==> config.mk <==
export PLATFORM = ihp-sg13g2
export DESIGN_NAME = mem_bus_arbiter
export DESIGN_NICKNAME = d
export VERILOG_FILES = /design/src/rtl/mem_bus_arbiter.sv
export SDC_FILE = /design/constraint.sdc
export NUM_CORES = 1
export LEC_CHECK = 0
export BUFFER_PORTS_ARGS = -buffer_cell sg13g2_buf_1
export CORE_MARGIN = 20
export CORE_UTILIZATION = 38
export DETAILED_ROUTE_END_ITERATION = 10
export PLACE_DENSITY = 0.88
export SLEW_MARGIN = 20
export SYNTH_ARGS = -nofsm -noshare
export SYNTH_HDL_FRONTEND = slang
export SYNTH_SLANG_ARGS = --single-unit
==> constraint.sdc <==
create_clock -name clk -period 1.5 [get_ports clk]
set_clock_uncertainty 0.05 [all_clocks]
set_input_delay 0.075 -clock clk [delete_from_list [all_inputs] [get_ports clk]]
set_output_delay 0.075 -clock clk [all_outputs]
set_load 0.05 [all_outputs]
==> src/rtl/mem_bus_arbiter.sv <==
// mem_bus_arbiter: shares one memory port between a core and an external
// programmer. Taking over the bus holds the core in reset; giving it back
// keeps the core in reset for RST_HOLD_CYCLES more cycles.
// Optional feature macro: ARB_PROG_READBACK_EN enables programmer reads.
module mem_bus_arbiter #(
  parameter int unsigned RST_HOLD_CYCLES = 4
) (
  input  logic        clk,
  input  logic        rst_n,
  // core side
  input  logic        core_rd_en_i,
  input  logic        core_wr_en_i,
  input  logic [31:0] core_addr_i,
  input  logic [31:0] core_data_i,
  output logic [31:0] core_data_o,
  output logic        core_rst_n_o,
  // programmer side
  input  logic        prog_req_i,
  output logic        prog_gnt_o,
  input  logic        prog_valid_i,
  input  logic        prog_wr_i,
  input  logic [31:0] prog_addr_i,
  input  logic [31:0] prog_wdata_i,
  output logic [31:0] prog_rdata_o,
  output logic        prog_rvalid_o,
  output logic [15:0] prog_wr_count_o,
  // memory side
  output logic        mem_rd_en_o,
  output logic        mem_wr_en_o,
  output logic [31:0] mem_addr_o,
  output logic [31:0] mem_data_o,
  input  logic [31:0] mem_data_i
);

  localparam int unsigned CNT_W = 8;
  localparam int unsigned WCNT_W = 16;

`ifdef ARB_PROG_READBACK_EN
  localparam bit READBACK = 1'b1;
`else
  localparam bit READBACK = 1'b0;
`endif

  typedef enum logic [1:0] {RUN, HALT, PROG, RELEASE} state_t;

  state_t              state;
  logic [CNT_W-1:0]    hold_cnt;
  logic                core_rst_n_q;
  logic                prog_rvalid_q;
  logic [WCNT_W-1:0]   wr_count_q;

  logic prog_acc;
  logic prog_wr_acc;
  logic prog_rd_acc;

  // Programmer transfers only count while the bus is granted
  assign prog_acc    = (state == PROG) & prog_valid_i;
  assign prog_wr_acc = prog_acc & prog_wr_i;
  assign prog_rd_acc = prog_acc & ~prog_wr_i & READBACK;

  assign core_data_o     = mem_data_i;
  assign core_rst_n_o    = core_rst_n_q;
  assign prog_gnt_o      = rst_n & (state == PROG);
  assign prog_rvalid_o   = prog_rvalid_q;
  assign prog_rdata_o    = READBACK ? mem_data_i : 32'h0;
  assign prog_wr_count_o = wr_count_q;

  // Memory port mux: core in RUN, programmer in PROG, idle otherwise or in reset
  always_comb begin
    mem_rd_en_o = 1'b0;
    mem_wr_en_o = 1'b0;
    mem_addr_o  = 32'h0;
    mem_data_o  = 32'h0;
    if (rst_n) begin
      case (state)
        RUN: begin
          mem_rd_en_o = core_rd_en_i;
          mem_wr_en_o = core_wr_en_i;
          mem_addr_o  = core_addr_i;
          mem_data_o  = core_data_i;
        end
        PROG: begin
          if (prog_acc) begin
            mem_wr_en_o = prog_wr_acc;
            mem_rd_en_o = prog_rd_acc;
            mem_addr_o  = prog_addr_i;
            mem_data_o  = prog_wdata_i;
          end
        end
        default: ;
      endcase
    end
  end

  // Ownership FSM with core reset hold counter and write statistics
  always_ff @(posedge clk) begin
    if (!rst_n) begin
      state         <= RELEASE;
      hold_cnt      <= CNT_W'(RST_HOLD_CYCLES);
      core_rst_n_q  <= 1'b0;
      prog_rvalid_q <= 1'b0;
      wr_count_q    <= '0;
    end else begin
      // read data returns the cycle after the access, even if PROG is left
      prog_rvalid_q <= prog_rd_acc;
      case (state)
        RUN: begin
          if (prog_req_i) begin
            state        <= HALT;
            core_rst_n_q <= 1'b0;
            wr_count_q   <= '0;
          end
        end
        HALT: begin
          state <= PROG;
        end
        PROG: begin
          if (prog_wr_acc && (wr_count_q != {WCNT_W{1'b1}})) begin
            wr_count_q <= wr_count_q + WCNT_W'(1);
          end
          if (!prog_req_i) begin
            state    <= RELEASE;
            hold_cnt <= CNT_W'(RST_HOLD_CYCLES);
          end
        end
        RELEASE: begin
          if (prog_req_i) begin
            state <= PROG;
          end else if (hold_cnt == CNT_W'(1)) begin
            state        <= RUN;
            core_rst_n_q <= 1'b1;
          end else begin
            hold_cnt <= hold_cnt - CNT_W'(1);
          end
        end
        default: state <= RELEASE;
      endcase
    end
  end

endmodule

; ---- After elaboration in Yosys (flattened, before gate mapping)
; Cells that the tools add are included.
[classes]
multipliers = 0
n_bitwise = 3
n_div = 0
shift = 0
n_addsub = 2
muxes = 27
eq_ne = 12
n_reduce_logical = 9
order_cmp = 0
[ops]
columns = cell, n
row1 = $mux W32, 4
row2 = $pmux W32 S2, 2
row3 = $mux W16, 2
row4 = $pmux W16 S2, 1
row5 = $mux W8, 3
row6 = $add A16 B1 Y16 const B, 1
row7 = $ne A16 B16 Y1 const B, 1
row8 = $pmux W8 S2, 1
row9 = $ne A2 B2 Y1 const B, 5
row10 = $eq A8 B1 Y1 const B, 1
row11 = $mux W2, 4
row12 = $pmux W2 S4, 1
row13 = $reduce_and A4 Y1, 2
row14 = $sub A8 B1 Y8 const B, 1
row15 = $mux W1, 7
row16 = $reduce_and A3 Y1, 2
row17 = $reduce_bool A2 Y1, 3
row18 = $eq A2 B2 Y1 const B, 2
row19 = $pmux W1 S2, 2
row20 = $and A1 B1 Y1, 3
row21 = $ne A3 B3 Y1 const B, 1
row22 = $eq A2 B1 Y1 const B, 1
row23 = $logic_not A2 Y1, 1
row24 = $ne A2 B1 Y1 const B, 1
row25 = $logic_and A1 B1 Y1, 1
[word_totals]
rom_bits = 0
output_inout_bits = 149
latch_bits = 0
ram_bits = 0
register_bits = 27
wordCells = 57
in_bits = 167
mem_count = 0

; ---- Depth between registers and ports, before layout
; Gate-level depths: netlist of the first run.
[logic_depth]
depth_word = 6
mapped_depth = 8
depth_no_buf = 5

; ---- Least setup slack after synthesis of the first run
; Ideal clock, no wire load.
[synth_path]
path_type = reg-to-output
startpoint = reg state[0]
endpoint = out mem_addr_o[0]
path_slack_ns = -0.196
path_buffers = 3
path_stages_with_launch = 9
t_required_ns = 1.375
arrival_ns = 1.571
path_cell_list = dfrbpq_1 > nand2b_1 > buf_1 > nor2_1 > and2_1 > buf_2 > buf_1 > a22oi_1 > inv_1
[synth_via]
elab_chain_cells = 5
word_cells_on_any_way = 6
[synth_rtl]
columns = element, line_no
row1 = from (decl), 46  ; state_t state;
row2 = from (signal assigned), 98  ; state <= RELEASE;
row3 = from (signal assigned), 109  ; state <= HALT;
row4 = from (signal assigned), 115  ; state <= PROG;
row5 = $eq A2 B2 Y1, "57, 75"
row6 = $and A1 B1 Y1, 57  ; assign prog_acc = (state == PROG) & prog_valid_i;
row7 = $mux W32, 83  ; if (prog_acc) begin
row8 = $pmux W32 S2 (*), 75  ; case (state)
row9 = $mux W32 (*), 74  ; if (rst_n) begin
row10 = to (decl), 30  ; output logic [31:0] mem_addr_o,
; Every way passes the cells marked *; elsewhere a longest branch is shown, timed or not.

; ---- Worst setup path in the final report of the first run
[layout_path]
startpoint = reg wr_count_q[5], in the netlist prog_wr_count_o[5]
endpoint = reg wr_count_q[5], in the netlist prog_wr_count_o[5]
[layout_via]
elab_chain_cells = 4
word_cells_on_any_way = 7
[layout_rtl]
columns = element, line_no
row1 = from (decl), 50  ; logic [WCNT_W-1:0] wr_count_q;
row2 = from (signal assigned), 119  ; wr_count_q <= wr_count_q + WCNT_W'(1);
row3 = "parallel branches: the longest is 4 deep, another holds $add A16 B1 Y16", n/a
; Several ways; the timed one is not identified. The select of a mux whose other input is x is not followed.
; A chain may end at the register's enable or synchronous reset.

==> run_results.csv, run 1 <==
group,metric,value,unit
run_status,status,"finished clean",
clock_tree,h-tree-depth,2,
final_layout,layout-drive-gt1-share,14.77,%
power_and_ir_drop,powerDensity,229.8,mW/mm^2
clock_tree,cts-buffers-inserted,5,
power_and_ir_drop,power.static_leakage,333.0,nW
clock_tree,ctsHoldBuffers,0,
timing,maxSlewViolCount,0,
setup_path,r2r.worst_path.cells,5,
yosys,yosys.cell_types.count,30,
floorplan,fp.dieArea,0.02258,sq mm
clock_tree,clk_latency,0.20,ns
setup_path,start_kind,"flip-flop",
placement,numPortBuffers,218,
detailed_routing,vias,3725,
detailed_routing,wl_metal4,1402,um
detailed_routing,wire_per_inst,30.78,um
detailed_routing,firstDrtPassIters,5,
timing,fmax,695.0,MHz
floorplan,die_w,150.3,um
floorplan,initial_core_util,39.72,%
final_layout,antenna_cells,0,
floorplan,ios,316,
timing,slew_headroom,86.98,%
floorplan,nWellTaps,0,
setup_path,max_stage_delay,0.30,ns
yosys,avgSynthCellArea,11.24,sq um
timing,tightest_slew,0.3265,ns
final_layout,nets,816,
grt,grt_max_degree,9,
timing,setup-violations-final,0,
setup_path,crit_type,"flip-flop to flip-flop",
power_and_ir_drop,switching_power,0.4411,mW
power_and_ir_drop,peakVddDrop,6193,uV
floorplan,fp.dieH,150.3,um
min_path,hold_depth,2,
setup_path,crit_path_max_fanout,7,
setup_path,path_cells,"nand3_1 > nor4_2 > and4_1 > nor2_1 > a221oi_1",
detailed_routing,drtAntennaViolNets,0,
final_layout,regArea,0.001335,sq mm
detailed_routing,drc,0,
power_and_ir_drop,pwr-share-clk,17.5,%
clock_tree,cts_max_path_buffers,2,
timing,hold_viol,0,
yosys,yosysSeqAreaShare,28.64,%
placement,gp_congestion,0.5121,
final_layout,multi_input_area,0.002232,sq mm
power_and_ir_drop,total_power,1.724,mW
setup_path,crit_slowest_cell,"and4_1",
min_path,holdCritPathClass,"primary input to flip-flop",
setup_path,critical_path_arrival,1.44,ns
grt,grt_use_total,11.08,%
flow_run,timing.max_cap.violations,0,
floorplan,core,0.01163,sq mm
yosys,ys_ff_latch,27,
final_layout,final_area,0.007504,sq mm
clock_tree,cts_tree,"built",
final_layout,n_fill_cell,566,
power_and_ir_drop,seq_power_share,58.0,%
grt,overflow,0,
grt,grt_pass1_vias,3400,
power_and_ir_drop,intPower,1.283,mW
yosys,yosys_warnings,1,
timing,fin_tns_setup,0,ns
setup_path,cp_data_required_time,1.50,ns
detailed_routing,drt_iter0_drc,402,
detailed_routing,metal3WireLength,8968,um
timing,period_share,95.93,%
yosys,syn_area,0.004621,sq mm
power_and_ir_drop,switching_share,25.58,%
setup_path,end_kind,"flip-flop",
detailed_routing,routed_via_density,5.731,
grt,grt_pass1_wl,26960,um
timing,period_minus_slack,1.439,ns
power_and_ir_drop,pwr-share-comb,24.5,%
clock_tree,cts_root_buf,"buf_4",
yosys,synthCells,411,
floorplan,num_rows,28,
clock_tree,clk_pin_slew,0.05,ns
detailed_routing,finalWirelength,20010,um
grt,antenna_found_initial,0,
placement,place_hpwl,17770,um
clock_tree,clock-sinks,27,
placement,dpl_cell_area,0.007316,sq mm
timing,drv_fanout,0,
detailed_routing,routedLengthmetal2,9630,um
final_layout,area_delta_synth_final,62.39,%
## kinds of logic (layout without fill, tap and decap cells)
group,after synthesis,count (layout),synth area share [%]
AOI/OAI and AO/OA,104,104,23.71
muxes,3,3,1.178
DFF,27,27,28.64
other,2,60,0.3143
and+or+nand+nor,107,107,21.49
buffers and inverters,163,344,23.10
xor gates and xnor gates,5,5,1.571
## worst paths after layout
path	end	slack (ns)	startpoint
worst max-delay path	prog_wr_count_o[5]	0.06	prog_wr_count_o[5]
worst min-delay path	prog_wr_count_o[15]	0.07	prog_req_i
worst max register to register	prog_wr_count_o[5]	0.06	prog_wr_count_o[5]
worst min register to register	hold_cnt[6]	0.28	hold_cnt[6]
## area by class of cell
class,count,share of cell area [%]
multi-input combinational,219,29.74
tie,60,5.803
clock inverter,1,0.07253
timing repair buffer,262,40.06
inverter,74,5.368
clock buffer,7,1.161
sequential,27,17.79
## cells in the mapped netlist, drive strengths merged
cell type  instances  area, sq um
nand2b             6        54.43
nand3             13        117.9
nand4             12        130.6
nand2             17        127.0
a21oi             14        127.0
buf               89        664.1
or3                3        38.10
tielo              1        7.258
tiehi              1        7.258
inv               74        402.8
nor4               6        76.20
nor2              21        152.4
nor2b              4        36.29
dfrbpq            27         1323
a21o               3        38.10
nand3b             3        38.10
a22oi             64        694.3
and2               8        72.58
and3               3        38.10
nor3               7        63.50
xnor2              5        72.58
o21ai             18        163.3
a221oi             5        72.58
or2                2        18.14
mux2               3        54.43
and4               2        29.03
## worst max-delay path: cells and delay by family, from the launching register on
kind | cells | cell delay [ns]
AOI/OAI and AO/OA | 1 | 0.18
DFF | 1 | 0.22
and+or+nand+nor | 4 | 0.84
## layout by cell type, fill, tap and decap left out, drive strengths merged, types with 12 or more instances in the layout
cell      n
nand3    13
nand2    17
tiehi    27
tielo    33
buf     269
a22oi    64
inv      75
dfrbpq   27
o21ai    18
nor2     21
nand4    12
a21oi    14
## power groups by stage
stage | Combinational, mW | Sequential [mW] | Clock (mW)
after CTS | 0.410 | 0.999 | 0.303
final | 0.423 | 1.00 | 0.301
after floorplan | 0.327 | 1.02 | 0
after global routing | 0.451 | 1.00 | 0.329
after detailed placement | 0.408 | 1.01 | 0
after global placement | 0.398 | 1.01 | 0
## timing repair
action / CTS / global route
endpoints found under the setup margin: 35 / 50
resized for setup: 4 / 11
pin swaps: 1 / 0
endpoints found under the hold margin: 0 / 0
setup buffers: 3 / 4
gates cloned: 0 / 0
## flip-flops by register name (all words and copies together) (netlist names)
register,count
prog_wr_count_o,16
hold_cnt,8
state,2
core_rst_n_o,1
## per-layer routing
metal	track usage, %	share of wire, %	vias to the layer above
Metal3	16.76	45	269
Metal2	28.22	48	1684
Metal4	0.7895	7.0	2
Metal1	-	-	1770
Metal5	0	0.045	-
## through the flow
stage | util (%) | cells | setup WS, ns | hold slack (ns)
after floorplan | - | 469 | 0.01288 | 0.1116
after global placement | 62.88 | 635 | 0.1659 | 0.1002
after CTS | 63.94 | 646 | 0.01485 | 0.07935
after global routing | 64.50 | 650 | -0.006787 | 0.07832
final | 64.50 | 650 | 0.06110 | 0.07459
after detailed placement | 62.88 | 635 | 0.1093 | 0.1002
(Power assumes the default switching activity.)
==> inputs of run 2 (changes only) <==
--- a/config.mk
+++ b/config.mk
@@ -9,6 +9,7 @@
 export CORE_MARGIN = 20
 export CORE_UTILIZATION = 38
 export DETAILED_ROUTE_END_ITERATION = 10
+export GPL_TIMING_DRIVEN = 0
 export PLACE_DENSITY = 0.88
 export SLEW_MARGIN = 20
 export SYNTH_ARGS = -nofsm -noshare
==> run 2 against run 1 <==
  * The run now ends with setup timing unresolved
  * Utilization increased by 7.9 points
  * Worst hold slack got worse by 0.011 ns
  * Power increased by 10%
  * Combinational power increased by 43%
  * Via count increased by 26%
  * Maximum frequency decreased by 8.0%
  * Critical path type is now flip-flop to output port
  * Highest routed layer unchanged
==> run_results.csv, run 2 (synthesis gave the netlist of run 1 again) <==
group,metric,value,unit
clock_tree,clk_latency,0.20,ns
setup_path,r2r-start,"prog_wr_count_o[0]",
detailed_routing,drc,0,
floorplan,fp.dieArea,0.02258,sq mm
floorplan,core,0.01163,sq mm
grt,grt_pass1_vias,3965,
timing,setup_ws,-0.06354,ns
timing,hold_viol,0,
clock_tree,h-tree-depth,2,
min_path,holdCritPathClass,"primary input to flip-flop",
detailed_routing,routedLengthmetal2,12040,um
power_and_ir_drop,power.static_leakage,290.8,nW
placement,dp.cells,742,
power_and_ir_drop,powerDensity,226.1,mW/mm^2
floorplan,ios,316,
setup_path,crit_path_max_fanout,8,
clock_tree,cts_tree,"built",
power_and_ir_drop,pwr-share-comb,31.7,%
setup_path,crit_buf_inv,6,
final_layout,antenna_cells,0,
detailed_routing,drtAntennaViolNets,0,
detailed_routing,metal3WireLength,11480,um
timing,period_minus_slack,1.564,ns
timing,drv_fanout,0,
timing,rsz0062_at_grt,"yes",
setup_path,path_cells,"nand2b_2 > buf_2 > nor2_2 > and2_2 > buf_8 > buf_8 > buf_8 > a22oi_1 > inv_1 > buf_8",
floorplan,initial_core_util,39.72,%
setup_path,start_kind,"flip-flop",
grt,grt_use_total,14.19,%
power_and_ir_drop,intPower,1.335,mW
detailed_routing,finalWirelength,28100,um
detailed_routing,vias,4689,
detailed_routing,drt_iter0_drc,595,
power_and_ir_drop,peakVddDrop,4003,uV
floorplan,num_rows,28,
setup_path,cp_data_required_time,1.37,ns
grt,overflow,0,
detailed_routing,routed_via_density,6.090,
timing,slew_headroom,86.25,%
grt,grt_pass1_wl,34190,um
flow_run,timing.max_cap.violations,0,
power_and_ir_drop,switching_share,29.87,%
placement,dpl_cell_area,0.007036,sq mm
placement,numPortBuffers,250,
timing,maxSlewViolCount,0,
final_layout,area_delta_synth_final,82.18,%
power_and_ir_drop,switching_power,0.5686,mW
run_status,status,"complete, but fails checks",
final_layout,final_cell_mix,"293 x buf_1, 69 x inv_1, 64 x a22oi_1",
floorplan,nWellTaps,0,
clock_tree,ctsHoldBuffers,0,
setup_path,path_delay_family,"buffers and inverters",
timing,period_share,104.2,%
placement,gp_congestion,0.6880,
power_and_ir_drop,pwr-share-clk,15.7,%
timing,setup-violations-final,6,
final_layout,largest_register_ffs,16,
setup_path,critical_path_arrival,1.44,ns
final_layout,mostFrequentLayoutCell,"buf_1",
setup_path,crit_slowest_cell,"dfrbpq_2",
min_path,holdCritStartpoint,"prog_req_i",
clock_tree,cts_root_buf,"buf_4",
final_layout,nets,936,
setup_path,end_kind,"output port",
detailed_routing,firstDrtPassIters,5,
detailed_routing,wire_per_inst,36.49,um
grt,grt_max_degree,9,
floorplan,fp.dieH,150.3,um
clock_tree,cts-buffers-inserted,5,
setup_path,max_stage_delay,0.20,ns
power_and_ir_drop,seq_power_share,52.5,%
final_layout,finish.utilization,72.36,%
timing,fin_tns_setup,-0.1409,ns
final_layout,fin_cells,770,
setup_path,crit_type,"flip-flop to output port",
grt,antenna_found_initial,0,
final_layout,layout-drive-gt1-share,15.32,%
setup_path,crit_start,"state[0]",
timing,tightest_slew,0.3449,ns
clock_tree,cts_max_path_buffers,2,
clock_tree,clk_pin_slew,0.05,ns
clock_tree,clock-sinks,27,
floorplan,die_w,150.3,um
placement,place_hpwl,19650,um
setup_path,crit_top_cell,"buf_8",
final_layout,final_area,0.008419,sq mm
run_status,violations,"setup timing",
timing,fmax,639.6,MHz
detailed_routing,wl_metal4,4315,um
[run 2: worst paths after layout]
check / end / slack [ns] / depth (start not counted)
max reg2reg: prog_wr_count_o[13] / 0.05 / 8
min reg2reg: core_rst_n_o / 0.28 / 2
max: mem_addr_o[5] / -0.06 / 10
min: prog_wr_count_o[15] / 0.06 / 2
[run 2: stage by stage]
stage / total power [mW] / hold slack [ns] / setup slack [ns]
4_1_cts: 1.842 / 0.05776 / 0.0002754
2_1_floorplan: 1.343 / 0.1116 / 0.01288
5_1_grt: 1.962 / 0.06488 / -0.1269
6_report: 1.904 / 0.06329 / -0.06354
3_3_place_gp: 1.485 / 0.2527 / -0.1258
3_5_place_dp: 1.501 / 0.2607 / -0.4203
[run 2: layer usage]
metal	global-route usage, %	share of wire, %	vias to the layer above
Metal1	-	-	2013
Metal2	35.92	43	2119
Metal3	19.70	41	526
Metal4	3.324	15	31
Metal5	0.1772	0.93	-
[run 2: power groups by stage]
stage / sequential (mW) / combinational, mW / clock [mW]
detailed placement: 1.01 / 0.488 / 0
finish: 1.00 / 0.604 / 0.299
global placement: 1.01 / 0.472 / 0
CTS: 0.999 / 0.536 / 0.308
floorplan: 1.02 / 0.327 / 0
global route: 1.00 / 0.632 / 0.330
[run 2: layout make-up]
cell class | instances | area, sq um
buffer | 87 | 751.2
clock buffer | 7 | 87.09
clock inverter | 1 | 5.443
fill | 485 | 3215
inverter | 74 | 413.7
multi-input combinational | 219 | 2246
sequential | 27 | 1337
tie | 60 | 435.5
timing repair buffer | 295 | 3143
[run 2: repair_timing]
| action | CTS | global route |
|---|---|---|
| pin swaps | 7 | 24 |
| resized for setup | 153 | 74 |
| endpoints found under the setup margin | 80 | 74 |
| setup buffers | 21 | 6 |
==> inputs of run 3 (changes only) <==
--- a/config.mk
+++ b/config.mk
@@ -11,6 +11,7 @@
 export DETAILED_ROUTE_END_ITERATION = 10
 export GPL_TIMING_DRIVEN = 0
 export PLACE_DENSITY = 0.88
+export REMOVE_ABC_BUFFERS = 1
 export SLEW_MARGIN = 20
 export SYNTH_ARGS = -nofsm -noshare
 export SYNTH_HDL_FRONTEND = slang
==> run 3 against run 2 <==
  * The flow still finishes with violations (setup timing)
  * Global-route usage down 2.2 points
  * First-iteration DRC count down 34%
  * Die area unchanged
  * Clock power down 5%
  * Non-clock buffer count down 107
  * Critical path depth unchanged
  * Register-to-register slack worse by 0.02 ns
==> run_results.csv, run 3 (synthesis gave the netlist of run 1 again) <==
group,metric,value,unit
run_status,violations,"setup timing",
floorplan,die_w,150.3,um
timing,period_share,100.3,%
clock_tree,cts_root_buf,"buf_4",
power_and_ir_drop,peakVddDrop,9069,uV
setup_path,cp_data_required_time,1.37,ns
power_and_ir_drop,switching_power,0.4547,mW
timing,drv_fanout,0,
flow_run,timing.max_cap.violations,0,
clock_tree,ctsHoldBuffers,0,
floorplan,nWellTaps,0,
min_path,hold_depth,2,
clock_tree,cts_max_path_buffers,2,
detailed_routing,drt_iter0_drc,392,
power_and_ir_drop,power.static_leakage,338.2,nW
final_layout,nets,829,
setup_path,end_kind,"output port",
timing,slew_headroom,86.34,%
setup_path,crit_path_max_fanout,8,
grt,overflow,0,
grt,grt_use_total,12.00,%
final_layout,largest_register_ffs,16,
power_and_ir_drop,switching_share,26.41,%
setup_path,start_kind,"flip-flop",
final_layout,antenna_cells,0,
grt,grt_max_degree,9,
detailed_routing,wire_per_inst,35.77,um
detailed_routing,firstDrtPassIters,5,
clock_tree,clk_latency,0.20,ns
grt,grt_pass1_vias,3497,
timing,fmax,664.5,MHz
timing,hold_viol,0,
min_path,holdCritPathClass,"primary input to flip-flop",
detailed_routing,drtAntennaViolNets,0,
final_layout,layout-drive-gt1-share,17.10,%
grt,grt_pass1_wl,29130,um
power_and_ir_drop,powerDensity,236.0,mW/mm^2
final_layout,mostFrequentLayoutCell,"buf_1",
floorplan,fp.dieArea,0.02258,sq mm
setup_path,critical_path_arrival,1.38,ns
setup_path,crit_type,"flip-flop to output port",
power_and_ir_drop,pwr-share-comb,25.5,%
clock_tree,clk_pin_slew,0.05,ns
detailed_routing,drc,0,
clock_tree,h-tree-depth,2,
power_and_ir_drop,intPower,1.266,mW
placement,place_ws,-0.4851,ns
timing,tightest_slew,0.3425,ns
floorplan,initial_core_util,39.72,%
final_layout,n_fill_cell,563,
final_layout,final_cell_mix,"188 x buf_1, 67 x inv_1, 64 x a22oi_1",
timing,rsz0062_at_grt,"yes",
power_and_ir_drop,pwr-share-clk,16.4,%
timing,period_minus_slack,1.505,ns
floorplan,core,0.01163,sq mm
timing,setup-violations-final,1,
run_status,status,"complete, but fails checks",
placement,numPortBuffers,218,
clock_tree,cts_tree,"built",
setup_path,r2r.worst_path.cells,7,
detailed_routing,routed_via_density,6.275,
floorplan,fp.dieH,150.3,um
placement,place_hpwl,16820,um
placement,gp_congestion,0.6205,
detailed_routing,finalWirelength,23650,um
floorplan,ios,316,
detailed_routing,vias,4148,
final_layout,fin_cells,661,
power_and_ir_drop,seq_power_share,58.1,%
placement,dp.cells,634,
floorplan,num_rows,28,
clock_tree,cts-buffers-inserted,5,
clock_tree,clock-sinks,27,
final_layout,finish.utilization,62.69,%
timing,setup_ws,-0.004887,ns
final_layout,area_delta_synth_final,57.83,%
power_and_ir_drop,total_power,1.721,mW
timing,maxSlewViolCount,0,
grt,antenna_found_initial,0,
[run 3: cell type report]
| cell class | instances | area (sq um) | area share [%] |
|---|---|---|---|
| clock inverters | 1 | 5.443 | 0.07463 |
| inverters | 74 | 417.3 | 5.721 |
| clock buffers | 5 | 72.58 | 0.9950 |
| multi-input cells | 219 | 2239 | 30.70 |
| repair buffers | 275 | 2794 | 38.31 |
| flip-flops and latches | 27 | 1330 | 18.23 |
| tie cells | 60 | 435.5 | 5.970 |
[run 3: path summary, 6_finish.rpt]
check                                         from                   to  slack, ns
worst max-delay path                      state[0]       mem_addr_o[25]     -0.005
worst min-delay path                    prog_req_i  prog_wr_count_o[15]       0.07
worst max register to register  prog_wr_count_o[1]   prog_wr_count_o[9]       0.03
worst min register to register        core_rst_n_o         core_rst_n_o       0.28
[run 3: repair_timing]
| action | CTS | global route |
|---|---|---|
| endpoints found under the hold margin | 0 | 0 |
| resized for setup | 123 | 63 |
| cloned | 0 | 0 |
| pin swaps | 2 | 18 |
| setup buffers | 7 | 15 |
| endpoints found under the setup margin | 79 | 78 |
[run 3: power groups by stage]
stage	Sequential, mW	Combinational, mW	Clock [mW]
final	1.00	0.439	0.283
after global routing	1.00	0.463	0.323
after CTS	0.998	0.380	0.293
after detailed placement	1.01	0.353	0
after global placement	1.01	0.335	0
after floorplan	1.01	0.214	0
[run 3: critical path, stage by stage (launching register included)]
cell and delay [ns]:
dfrbpq_2 0.20, nand2b_2 0.12, buf_8 0.09, nor2_2 0.07, and2_2 0.15, buf_8 0.10
buf_16 0.08, buf_16 0.07, a22oi_1 0.11, inv_1 0.09, buf_8 0.10
[run 3: per-stage QoR]
stage / TNS, ns / instance area, sq um / hold slack, ns
floorplan: -45.03 / 4378 / 0.09036
global placement: -62.03 / 5960 / 0.1025
detailed placement: -22.48 / 6222 / 0.1025
CTS: -0.4844 / 6771 / 0.05584
global route: -1.206 / 7294 / 0.07523
finish: -0.004887 / 7294 / 0.06608
[run 3: layer usage]
| layer | vias to the layer above | track usage, % | routed length [um] | part of all wire, % |
|---|---|---|---|---|
| Metal1 | 1790 | - | - | - |
| Metal2 | 1926 | 29.09 | 9552 | 40 |
| Metal3 | 420 | 18.95 | 10790 | 46 |
| Metal4 | 12 | 1.205 | 3244 | 14 |
| Metal5 | - | 0.08057 | 60 | 0.25 |
